===== config.mk =====
export PLATFORM = ihp-sg13g2
export DESIGN_NAME = sm_edge_decoder
export DESIGN_NICKNAME = d
export VERILOG_FILES = /design/src/rtl/sm_chk_pkg.sv /design/src/rtl/sm_edge_decoder.sv
export SDC_FILE = /design/constraint.sdc
export NUM_CORES = 1
export LEC_CHECK = 0
export BUFFER_PORTS_ARGS = -buffer_cell sg13g2_buf_2
export CORE_AREA = 18 18 81 84
export DETAILED_ROUTE_END_ITERATION = 8
export DIE_AREA = 0 0 99 102
export PLACE_DENSITY_LB_ADDON = 0.1
export SLEW_MARGIN = 20
export SYNTH_ARGS = -nofsm -noshare
export SYNTH_HDL_FRONTEND = slang
export SYNTH_SLANG_ARGS = --single-unit

===== constraint.sdc =====
create_clock -name vclk -period 1.1
set_clock_uncertainty 0.15 [all_clocks]
set_input_delay 0.22 -clock vclk [all_inputs]
set_output_delay 0.22 -clock vclk [all_outputs]
set_load 0.03 [all_outputs]

===== src/rtl/sm_chk_pkg.sv =====
// Shared types and edge-table constants for the stimulus state machine checker.
// The stimulus machine has 11 legal state codes (0..10) and 18 legal edges.
package sm_chk_pkg;

  localparam int NUM_STATES = 11;
  localparam int NUM_EDGES  = 18;

  typedef enum logic [3:0] {
    ST_0  = 4'd0,
    ST_1  = 4'd1,
    ST_2  = 4'd2,
    ST_3  = 4'd3,
    ST_4  = 4'd4,
    ST_5  = 4'd5,
    ST_6  = 4'd6,
    ST_7  = 4'd7,
    ST_8  = 4'd8,
    ST_9  = 4'd9,
    ST_10 = 4'd10
  } state_e;

  localparam logic [3:0] MAX_STATE = 4'(NUM_STATES - 1);

  typedef enum logic [1:0] {
    ERR_NONE     = 2'd0,
    ERR_RANGE    = 2'd1,
    ERR_MISMATCH = 2'd2,
    ERR_EDGE     = 2'd3
  } err_code_e;

  typedef enum logic [1:0] {
    IDLE  = 2'd0,
    PRIME = 2'd1,
    CHECK = 2'd2,
    HALT  = 2'd3
  } fsm_e;

  // Edge coverage bit positions, named from->to.
  localparam logic [4:0] E_0_1  = 5'd0;
  localparam logic [4:0] E_1_2  = 5'd1;
  localparam logic [4:0] E_1_4  = 5'd2;
  localparam logic [4:0] E_2_3  = 5'd3;
  localparam logic [4:0] E_3_1  = 5'd4;
  localparam logic [4:0] E_3_5  = 5'd5;
  localparam logic [4:0] E_4_5  = 5'd6;
  localparam logic [4:0] E_5_1  = 5'd7;
  localparam logic [4:0] E_5_6  = 5'd8;
  localparam logic [4:0] E_6_7  = 5'd9;
  localparam logic [4:0] E_7_0  = 5'd10;
  localparam logic [4:0] E_7_8  = 5'd11;
  localparam logic [4:0] E_8_2  = 5'd12;
  localparam logic [4:0] E_8_4  = 5'd13;
  localparam logic [4:0] E_8_9  = 5'd14;
  localparam logic [4:0] E_8_10 = 5'd15;
  localparam logic [4:0] E_9_0  = 5'd16;
  localparam logic [4:0] E_10_0 = 5'd17;

  // A stimulus machine that wandered out of range is allowed to land back on 4.
  function automatic logic is_recovery(logic [3:0] from_state, logic [3:0] to_state);
    return (from_state > MAX_STATE) && (to_state == ST_4);
  endfunction

endpackage


===== src/rtl/sm_edge_decoder.sv =====
// Combinational lookup of a (from, to) state pair in the legal edge table.
// idx is only meaningful while legal is high; recover flags the out-of-range -> 4 escape.
module sm_edge_decoder
  import sm_chk_pkg::*;
(
  input  logic [3:0] from_state,
  input  logic [3:0] to_state,
  output logic       legal,
  output logic       recover,
  output logic [4:0] idx
);

  always_comb begin
    // NOTE: every output gets a default before the case so no path can infer a latch.
    legal   = 1'b1;
    idx     = '0;
    recover = is_recovery(from_state, to_state);
    case ({from_state, to_state})
      {ST_0,  ST_1 }: idx = E_0_1;
      {ST_1,  ST_2 }: idx = E_1_2;
      {ST_1,  ST_4 }: idx = E_1_4;
      {ST_2,  ST_3 }: idx = E_2_3;
      {ST_3,  ST_1 }: idx = E_3_1;
      {ST_3,  ST_5 }: idx = E_3_5;
      {ST_4,  ST_5 }: idx = E_4_5;
      {ST_5,  ST_1 }: idx = E_5_1;
      {ST_5,  ST_6 }: idx = E_5_6;
      {ST_6,  ST_7 }: idx = E_6_7;
      {ST_7,  ST_0 }: idx = E_7_0;
      {ST_7,  ST_8 }: idx = E_7_8;
      {ST_8,  ST_2 }: idx = E_8_2;
      {ST_8,  ST_4 }: idx = E_8_4;
      {ST_8,  ST_9 }: idx = E_8_9;
      {ST_8,  ST_10}: idx = E_8_10;
      {ST_9,  ST_0 }: idx = E_9_0;
      {ST_10, ST_0 }: idx = E_10_0;
      default:        legal = 1'b0;
    endcase
  end

endmodule


# Word-level counts from Yosys, hierarchy flattened
# Index checks and enable logic that the tools add are counted.
dict set report word_totals {
  register_bits 0
  in_bits 8
  elab_cells 24
}
dict set report op_classes {
  magnitude_cmp 1
  n_eq_ne 19
  n_mux 2
  reduce_logical 2
}
# operator n
set ops {}
lappend ops {{5-bit one-hot mux with 17 select lines} 1}
lappend ops {{8-bit by 7-bit == test with 1-bit output, second input constant} 6}
lappend ops {{8-bit == test, second input constant} 6}
lappend ops {{8-bit by 6-bit == test with 1-bit output, second input constant} 3}
lappend ops {{18-bit OR reduction} 1}
lappend ops {{8-bit by 5-bit == test with 1-bit output, second input constant} 2}
lappend ops {{8-bit by 1-bit == test with 1-bit output, second input constant} 1}
lappend ops {{4-bit by 3-bit == test with 1-bit output, second input constant} 1}
lappend ops {{4-bit greater-than comparator, second input constant} 1}
lappend ops {{1-bit logical AND} 1}
lappend ops {{1-bit two-way mux} 1}

# Depth between registers and ports, before layout
# Gate-level depths: netlist of run 1.
dict set report logic_depth {
  word_depth 3
  depth_mapped 6
  mapped_depth_nobuf 5
}

# Worst setup path after synthesis of run 1
# Ideal clock, no wire load.
dict set report synth_timing {
  path_kind {input port to output port}
  from {input port to_state[2]}
  to {output port legal}
  arrival_time_ns 0.961
  t_required_ns 0.730
  path_slack_ns -0.231
  stages 6
  n_path_buf 1
  path_cell_list {buf_8 -> nor2b_1 -> a22oi_1 -> a21oi_1 -> nor3_1 -> nand4_1}
}
dict set report synth_via {
  elab_chain_len 3
}
# item line
set synth_lines {}
lappend synth_lines {{start, declared} sm_edge_decoder.sv:7} ;# input logic [3:0] to_state,
lappend synth_lines {{8-bit == test, or another cell as far along} sm_edge_decoder.sv:18} ;# case ({from_state, to_state})
lappend synth_lines {{18-bit OR reduction (no line) *} -}
lappend synth_lines {{1-bit two-way mux *} sm_edge_decoder.sv:18}
lappend synth_lines {{end, declared} sm_edge_decoder.sv:8} ;# output logic legal,
# Mark *: on every way between the ends. The rest lies on a longest branch, timed or not.

# Final worst setup path of run 1
dict set report layout_timing {
  from {input port from_state[3]}
  to {output port legal}
}
dict set report layout_via {
  elab_chain_len 3
}
# item line
set layout_lines {}
lappend layout_lines {{start, declared} sm_edge_decoder.sv:6} ;# input logic [3:0] from_state,
lappend layout_lines {{8-bit == test, or another cell as far along} sm_edge_decoder.sv:18}
lappend layout_lines {{18-bit OR reduction (no line) *} -}
lappend layout_lines {{1-bit two-way mux *} sm_edge_decoder.sv:18}
# Marks and branches as above.

==> results.txt, run 1 <==
outcome: complete, but fails checks
failing checks: negative setup slack
initial antenna violation count: 0
clkbuf count: 0
Post-DP HPWL: 2251 um
max_cap viols: 0
Hold Path Class: in2out
slack of the critical path: -0.2757 ns
Routed Antenna Nets: 0
share of the synthesized area in the top cell type: 0.08754
First DRT Iteration DRCs: 83
Data arrival, critical path: 1.01 ns
CP Class: in2out
hold slack: 0.6113 ns
Core ar.: 0.004010 sq mm
RSZ-0062 raised after global routing: yes
final setup fails: 7
synth top area cells: nor2b_1 8.8%, nor4_1 7.9%, nor3_1 7.7%
Die Height: 102 um
antenna cell count: 0
Sw Share: 0.4026
Comb pwr share: 0.999
synthesized area per cell: 11.21 sq um
Mapped Area: 829.2 sq um
Logic power comb: 0.193 mW
internal power component: 0.1152 mW
IO buf count: 15
Top-Level Pins: 15
initial core utilization: 0.2068
Initial DRT Pass Iterations: 4
Die X: 99 um
Post-layout nets: 144
GP Congestion: 0.4620
Final Hold Vio Count: 0
register area share after synthesis: 0
total die area: 0.01010 sq mm
Residual DRC: 0
Data required, critical path: 0.73 ns
Tapcells: 0
Power per Cell Area: 113.1 mW/mm^2
Leak: 160.5 nW
number of vias per cell: 5.425
largest net degree at the start of global routing: 9
crit end category: primary output
fin. max-slew vios: 0
Crit Path Max Fanout: 5
CP startpoint kind: primary input
WL per Instance: 20.60 um
peak supply drop: 0.5214 mV
row cnt: 17
Top Consumer: combinational cells
vias post-DR: 727
WL Metal4: 76 um
share of layout cells above drive strength 1: 0.3731
GRT Util Overall: 0.04036
post-route minimum period: 1.376 ns
Yosys top cell by area: nor2b_1
sequential power: 0 mW
Metal3 Wirelength: 1049 um
area grow syn2layout: 105.9%
DRT Metal2 WL: 1635 um
first-pass GRT wire length: 4788 um
final worst-path cycle share: 1.251
setup TNS: -1.639 ns
transition time of the tightest slew-check pin: 0.1788 ns
Post-Syn Nets: 82
Synth cell types: 28
Slew headroom: 0.9287
Syn Inst Count: 74
vias in the first global route: 796
GRT overflow: 0
Max Fclk: 726.9 MHz
Seq pwr share: 0
NetSw: 0.07774 mW
Storage cell area: 0 sq um
max-fanout violation count: 0
Routed WL: 2761 um
num sequential: 0
fillers: 264
count of warnings emitted by yosys: 0
==> path summary, 6_finish.rpt <==
kind | start | end | depth (start not counted) | slack (ns)
max | from_state[3] | legal | 8 | -0.28
min | to_state[2] | recover | 5 | 0.61
==> synthesized netlist by cell type (all sizes together) <==
library cell / count
nand3: 2
a22oi: 2
or4: 3
nor2b: 8
nand4: 2
o21ai: 4
nand2: 7
a21oi: 5
or2: 3
nor3: 7
and4: 1
nand2b: 6
or3: 2
nor4: 7
a221oi: 1
inv: 1
a21o: 1
xnor2: 2
buf: 4
mux2: 1
nor2: 4
nand3b: 1
==> timing repair <==
action,4_1_cts,5_1_grt
endpoints found under the hold margin,0,0
setup endpoints to repair,7,7
pin swaps,16,7
hold buffers,0,0
setup buffers,3,2
resized for setup,39,8
==> cell families (layout without fill, tap and decap cells) <==
| family | after synthesis | after routing | share of synthesized area |
|---|---|---|---|
| multiplexers | 1 | 1 | 0.02188 |
| AND/OR/NAND/NOR | 53 | 53 | 0.6434 |
| buffers and inverters | 5 | 65 | 0.1357 |
| AO/OA/AOI/OAI | 13 | 13 | 0.1640 |
| XOR/XNOR | 2 | 2 | 0.03501 |
==> per-layer routing <==
layer / GRT usage / vias to the layer above / part of all wire
Metal5: 0 / - / 0
Metal4: 0 / 0 / 0.028
Metal3: 0.05611 / 12 / 0.38
Metal2: 0.1110 / 315 / 0.59
Metal1: - / 400 / -
==> through the flow <==
step             util  total power, mW  worst slack, ns  std cells  area [sq um]
3_3_place_gp   0.3072           0.1311          -0.4157        129          1232
4_1_cts        0.4063           0.1827          -0.2888        132          1629
2_1_floorplan       -          0.07546          -0.1831         74         870.9
5_1_grt        0.4258           0.2088          -0.3644        134          1707
6_report       0.4258           0.1931          -0.2757        134          1707
3_5_place_dp   0.3072           0.1295          -0.3753        129          1232
==> power groups by stage <==
stage / clock, mW / combinational, mW / sequential, mW
3_5_place_dp: 0 / 0.129 / 0
4_1_cts: 0 / 0.183 / 0
2_1_floorplan: 0 / 0.0755 / 0
3_3_place_gp: 0 / 0.131 / 0
5_1_grt: 0 / 0.209 / 0
==> layout make-up <==
class / count / area (sq um) / area share
inverters: 1 / 5.443 / 0.003188
repair buffers: 64 / 881.8 / 0.5165
multi-input cells: 69 / 820.1 / 0.4803
==> critical path, cell delays in order <==
cell and delay (ns):
buf_16 0.06, nand2b_2 0.11, or2_1 0.15, buf_8 0.09, nor4_2 0.10, a221oi_1 0.07, nand4_1 0.08, buf_2 0.12
==> cell usage in the layout, fill, tap and decap left out, types with 3 or more instances in the layout <==
| master | count |
|---|---|
| a21oi_1 | 3 |
| buf_16 | 4 |
| nor4_2 | 5 |
| buf_2 | 8 |
| nor2b_1 | 5 |
| nand2b_1 | 5 |
| o21ai_1 | 4 |
| nor3_1 | 3 |
| nor2_2 | 3 |
| buf_4 | 3 |
| or4_1 | 3 |
| nand2_1 | 4 |
| nor3_2 | 4 |
| nand2_2 | 3 |
| buf_1 | 35 |
| buf_8 | 14 |
| or2_1 | 3 |
| nor2b_2 | 3 |
(Power assumes the default switching activity.)
==> run 2, diff against run 1 <==
--- a/config.mk
+++ b/config.mk
@@ -5,6 +5,7 @@
 export SDC_FILE = /design/constraint.sdc
 export NUM_CORES = 1
 export LEC_CHECK = 0
+export ABC_AREA = 1
 export BUFFER_PORTS_ARGS = -buffer_cell sg13g2_buf_2
 export CORE_AREA = 18 18 81 84
 export DETAILED_ROUTE_END_ITERATION = 8
==> run 2 against run 1 <==
  * The run still ends with negative setup slack unresolved
  * Cell count down 9.7%
  * Final area is 20% lower
  * Non-clock buffer count down 28
  * Combinational power fell by 33%
  * Fmax grew 8.3%
  * Setup slack improved by 0.11 ns
  * First-iteration DRC count decreased by 67%
  * Count of clock-buffer cells in the layout unchanged
  * Global-route usage down 0.97 points
  * Flip-flop and latch count is the same
  * Synthesized cell count is 15% higher
  * Critical path type unchanged
  * Critical endpoint is now idx[0]
  * Largest power group unchanged
==> results.txt, run 2 <==
GRT Util Overall: 0.03066
slack of the critical path: -0.1697 ns
Metal3 Wirelength: 884 um
max_cap viols: 0
Worst path slowest cell: buf_2
IO buf count: 15
main combinational cell family by area after synthesis: simple AND/OR/NAND/NOR gates
Simple-Gate Fraction of Synth Area: 0.8568
First DRT Iteration DRCs: 27
Slew headroom: 0.9465
max-fanout violation count: 0
number of vias per cell: 4.661
Residual DRC: 0
WL per Instance: 17.76 um
Routed Antenna Nets: 0
share of the synthesized area in the top cell type: 0.2412
sequential power: 0 mW
Non-Filler Cell Area, Final: 0.001372 sq mm
post-route minimum period: 1.270 ns
Logic power comb: 0.129 mW
Routed WL: 2149 um
Comb pwr share: 0.999
Placed Area: 0.001049 sq mm
vias in the first global route: 631
Max Fclk: 787.6 MHz
count of warnings emitted by yosys: 0
Data arrival, critical path: 0.90 ns
WL Metal4: 0 um
CP max stage delay: 0.12 ns
setup TNS: -0.8622 ns
Data required, critical path: 0.73 ns
row cnt: 17
Seq pwr share: 0
cts hold-fix bufs: 0
Leak: 173.3 nW
Synth cell types: 16
area grow syn2layout: 89.95%
NetSw: 0.05801 mW
initial core utilization: 0.1801
Core ar.: 0.004010 sq mm
RSZ-0062 raised after global routing: yes
Die Height: 102 um
power after layout: 0.1289 mW
Post-Syn Nets: 93
largest net degree at the start of global routing: 6
WP buf/inv: 3
critical path's top delay family: simple AND/OR/NAND/NOR gates
synth cell count leaders: 24 x nand2_1, 20 x nor2_1, 13 x nor2_2
final setup fails: 7
Power per Cell Area: 93.99 mW/mm^2
num sequential: 0
synth top area cells: nand2_1 24%, nor2_1 20%, nor2_2 20%
peak supply drop: 1.659 mV
antenna cell count: 0
vias post-DR: 564
first-pass GRT wire length: 3636 um
Storage cell area: 0 sq um
Yosys top cell by area: nand2_1
failing checks: negative setup slack
post-synthesis mux area share: 0
initial antenna violation count: 0
Top-Level Pins: 15
Mapped Area: 722.1 sq um
final worst-path cycle share: 1.154
most common cell after layout, fill and taps aside: nor2_2
Final Hold Vio Count: 0
fillers: 297
outcome: complete, but fails checks
CP Class: in2out
Top Consumer: combinational cells
internal power component: 0.07075 mW
xor-xnor portion of the synthesized cell area: 0
transition time of the tightest slew-check pin: 0.1342 ns
compound-cell area share of the yosys netlist: 0.04769
total die area: 0.01010 sq mm
Sw Share: 0.4499
CP cell instances: buf_16, nor2_2, buf_1, nand2_2, nor2_2, nor2_1, nand2_1, nor2_2, nand3_1, buf_2
synthesized area per cell: 8.496 sq um
Hold Path Class: in2out
Post-DP HPWL: 1811 um
GRT overflow: 0
Post-layout nets: 131
Die X: 99 um
CP dominant cell by count: nor2_2
CP startpoint kind: primary input
share of layout cells above drive strength 1: 0.5620
DRT Metal2 WL: 1264 um
Syn Inst Count: 85
crit end category: primary output
Initial DRT Pass Iterations: 2
register area share after synthesis: 0
clkbuf count: 0
fin. max-slew vios: 0
GP Congestion: 0.4743
Tapcells: 0
most frequent cells in the layout: 24 x nor2_2, 18 x buf_1, 16 x nand2_2
Crit Path Max Fanout: 4
count leader, synth: nand2_1
==> run 2: cell count changes after synthesis, sizes merged, moves of 5 or more <==
cell	previous run	this run
nor4	7	0
nor3	7	1
nand2b	6	1
nor2	4	33
nor2b	8	2
inv	1	9
nand2	7	28
nand3	2	7
==> run 2: worst paths after layout <==
kind	end	depth (start not counted)	slack, ns	from
setup / recovery	idx[0]	10	-0.17	to_state[2]
hold / removal	recover	4	0.58	from_state[2]
==> run 2: logic make-up after synthesis <==
logic type             count (synthesis)
AO/OA/AOI/OAI                          3
AND/OR/NAND/NOR                       73
buffers and inverters                  9
==> run 2: final cells by class <==
type / count / area, sq um / share of cell area
inverters: 9 / 96.16 / 0.07011
multi-input cells: 76 / 749.3 / 0.5463
repair buffers: 36 / 526.2 / 0.3836
==> run 2: power by group through the flow <==
| stage | logic [mW] | registers, mW | clock network (mW) |
|---|---|---|---|
| global route | 0.139 | 0 | 0 |
| detailed placement | 0.0868 | 0 | 0 |
| floorplan | 0.0449 | 0 | 0 |
| global placement | 0.0876 | 0 | 0 |
| CTS | 0.118 | 0 | 0 |
==> run 2: repair_timing <==
item	4_1_cts	5_1_grt
setup buffers	4	0
setup endpoints to repair	7	7
gates cloned	0	0
resized for setup	25	12
pin swaps	25	14
==> run 2: per-layer routing <==
| metal | vias to the layer above | GRT usage | part of all wire |
|---|---|---|---|
| Metal5 | - | 0 | 0 |
| Metal4 | 0 | 0 | 0 |
| Metal3 | 0 | 0.04608 | 0.41 |
| Metal2 | 230 | 0.07992 | 0.59 |
| Metal1 | 334 | - | - |
==> run 2: metrics by stage <==
| stage | setup WS (ns) | hold slack, ns | utilization | cells |
|---|---|---|---|---|
| 3_3_place_gp | -0.2216 | 0.6172 | 0.2615 | 118 |
| 2_1_floorplan | -0.04026 | 0.4075 | - | 85 |
| 5_1_grt | -0.2501 | 0.6013 | 0.3421 | 121 |
| 3_5_place_dp | -0.2046 | 0.6210 | 0.2615 | 118 |
| 4_1_cts | -0.1682 | 0.5903 | 0.3208 | 121 |
| 6_report | -0.1697 | 0.5792 | 0.3421 | 121 |
==> run 3, diff against run 2 <==
--- a/config.mk
+++ b/config.mk
@@ -11,6 +11,7 @@
 export DETAILED_ROUTE_END_ITERATION = 8
 export DIE_AREA = 0 0 99 102
 export PLACE_DENSITY_LB_ADDON = 0.1
+export SETUP_SLACK_MARGIN = 0.15
 export SLEW_MARGIN = 20
 export SYNTH_ARGS = -nofsm -noshare
 export SYNTH_HDL_FRONTEND = slang
==> run 3 against run 2 <==
  * The flow still finishes with violations (negative setup slack)
  * Highest routed layer unchanged
  * Combinational power decreased by 7%
  * Fmax decreased by 0.58%
  * Setup slack got worse by 0.0074 ns
  * Non-clock buffer count increased by 1
  * Count of clock-buffer cells in the layout unchanged
==> results.txt, run 3 (same netlist as run 2, synthesis figures left out) <==
GP Congestion: 0.4745
Hold Path Class: in2out
most frequent cells in the layout: 25 x nor2_2, 22 x buf_1, 16 x nand2_2
initial core utilization: 0.1801
Logic power comb: 0.120 mW
clkbuf count: 0
max_cap viols: 0
peak supply drop: 0.4210 mV
final setup fails: 7
Cell Count, Final, Fillers Out: 122
vias in the first global route: 626
Hold Startpoint: from_state[2]
outcome: complete, but fails checks
hold slack: 0.5705 ns
internal power component: 0.06441 mW
Power per Cell Area: 90.66 mW/mm^2
Residual DRC: 0
Max Fclk: 783.0 MHz
Seq pwr share: 0
Multi-input gate area: 747.5 sq um
first-pass GRT wire length: 3578 um
WL per Instance: 17.11 um
vias post-DR: 565
Comb pwr share: 0.999
Data required, critical path: 0.73 ns
final worst-path cycle share: 1.161
largest net degree at the start of global routing: 6
Metal4 Use GR: 0
Storage cell area: 0 sq um
Top-Level Pins: 15
slack of the critical path: -0.1771 ns
Post-DP HPWL: 1843 um
transition time of the tightest slew-check pin: 0.1348 ns
Routed WL: 2088 um
CP startpoint kind: primary input
GR Util Metal2: 0.07851
GR peak layer: Metal2
number of vias per cell: 4.631
fin. max-slew vios: 0
crit end category: primary output
Routed Antenna Nets: 0
Top Consumer: combinational cells
Slew headroom: 0.9462
Die Height: 102 um
hold path depth: 4
CP Class: in2out
num sequential: 0
failing checks: negative setup slack
fillers: 294
Crit Path Max Fanout: 5
Initial DRT Pass Iterations: 4
most common cell after layout, fill and taps aside: nor2_2
IO buf count: 15
Post-layout nets: 132
antenna cell count: 0
post-route minimum period: 1.277 ns
Die X: 99 um
First DRT Iteration DRCs: 33
Sw Share: 0.4621
RSZ-0062 raised after global routing: yes
total die area: 0.01010 sq mm
Metal3 Resource Use GR: 0.04645
placed cell count: 119
row cnt: 17
Hold EP: recover
setup TNS: -0.8841 ns
Tapcells: 0
power after layout: 0.1201 mW
initial antenna violation count: 0
Data arrival, critical path: 0.91 ns
Core ar.: 0.004010 sq mm
sequential power: 0 mW
fin util: 0.3303
GRT overflow: 0
share of layout cells above drive strength 1: 0.5328
Leak: 176.0 nW
GRT Util Overall: 0.03045
Final Hold Vio Count: 0
max-fanout violation count: 0
area grow syn2layout: 83.42%
NetSw: 0.05549 mW
run 3: cell count changes in the layout (fill, tap and decap cells not counted), sizes merged:
cell  delta
buf      +1
run 3: layout make-up:
| type | count | area share |
|---|---|---|
| inverter | 9 | 0.06438 |
| multi-input combinational | 76 | 0.5644 |
| timing repair buffer | 37 | 0.3712 |
run 3: metal layers:
layer	wire length, um	up-vias
Metal5	0	-
Metal4	0	0
Metal3	876	0
Metal2	1212	229
Metal1	-	336
run 3: stage by stage:
step / area [sq um] / setup slack (ns)
after CTS: 1268 / -0.1843
after global placement: 1060 / -0.2279
after global routing: 1325 / -0.2445
after detailed placement: 1060 / -0.2122
after floorplan: 785.6 / -0.04026
final: 1325 / -0.1771
run 3: worst max-delay path: stages:
cell and delay, ns:
buf_8 0.07, inv_8 0.02, nand2_2 0.05, nor2_2 0.09
nand3_1 0.13, buf_1 0.11, nand2_2 0.03, nor2_2 0.03
nand3_1 0.04, buf_2 0.12
run 3: how the worst max path moves through the flow:
stage / start / to / slack (ns)
after floorplan: to_state[2] / legal / -0.04
after global placement: to_state[3] / legal / -0.23
after detailed placement: from_state[2] / legal / -0.21
after CTS: from_state[2] / idx[3] / -0.18
after global routing: from_state[1] / idx[2] / -0.24
final: from_state[1] / idx[0] / -0.18
run 3: repair_timing:
action / CTS / global route
gates resized for setup: 25 / 4
endpoints found under the setup margin: 7 / 7
setup buffers: 1 / 2
hold buffers: 0 / 0
pin swaps: 22 / 11
gates cloned: 0 / 0
run 3: power groups by stage:
| stage | Combinational, mW | Clock, mW | Sequential (mW) |
|---|---|---|---|
| 5_1_grt | 0.130 | 0 | 0 |
| 4_1_cts | 0.114 | 0 | 0 |
| 3_5_place_dp | 0.0865 | 0 | 0 |
| 3_3_place_gp | 0.0870 | 0 | 0 |
| 2_1_floorplan | 0.0450 | 0 | 0 |
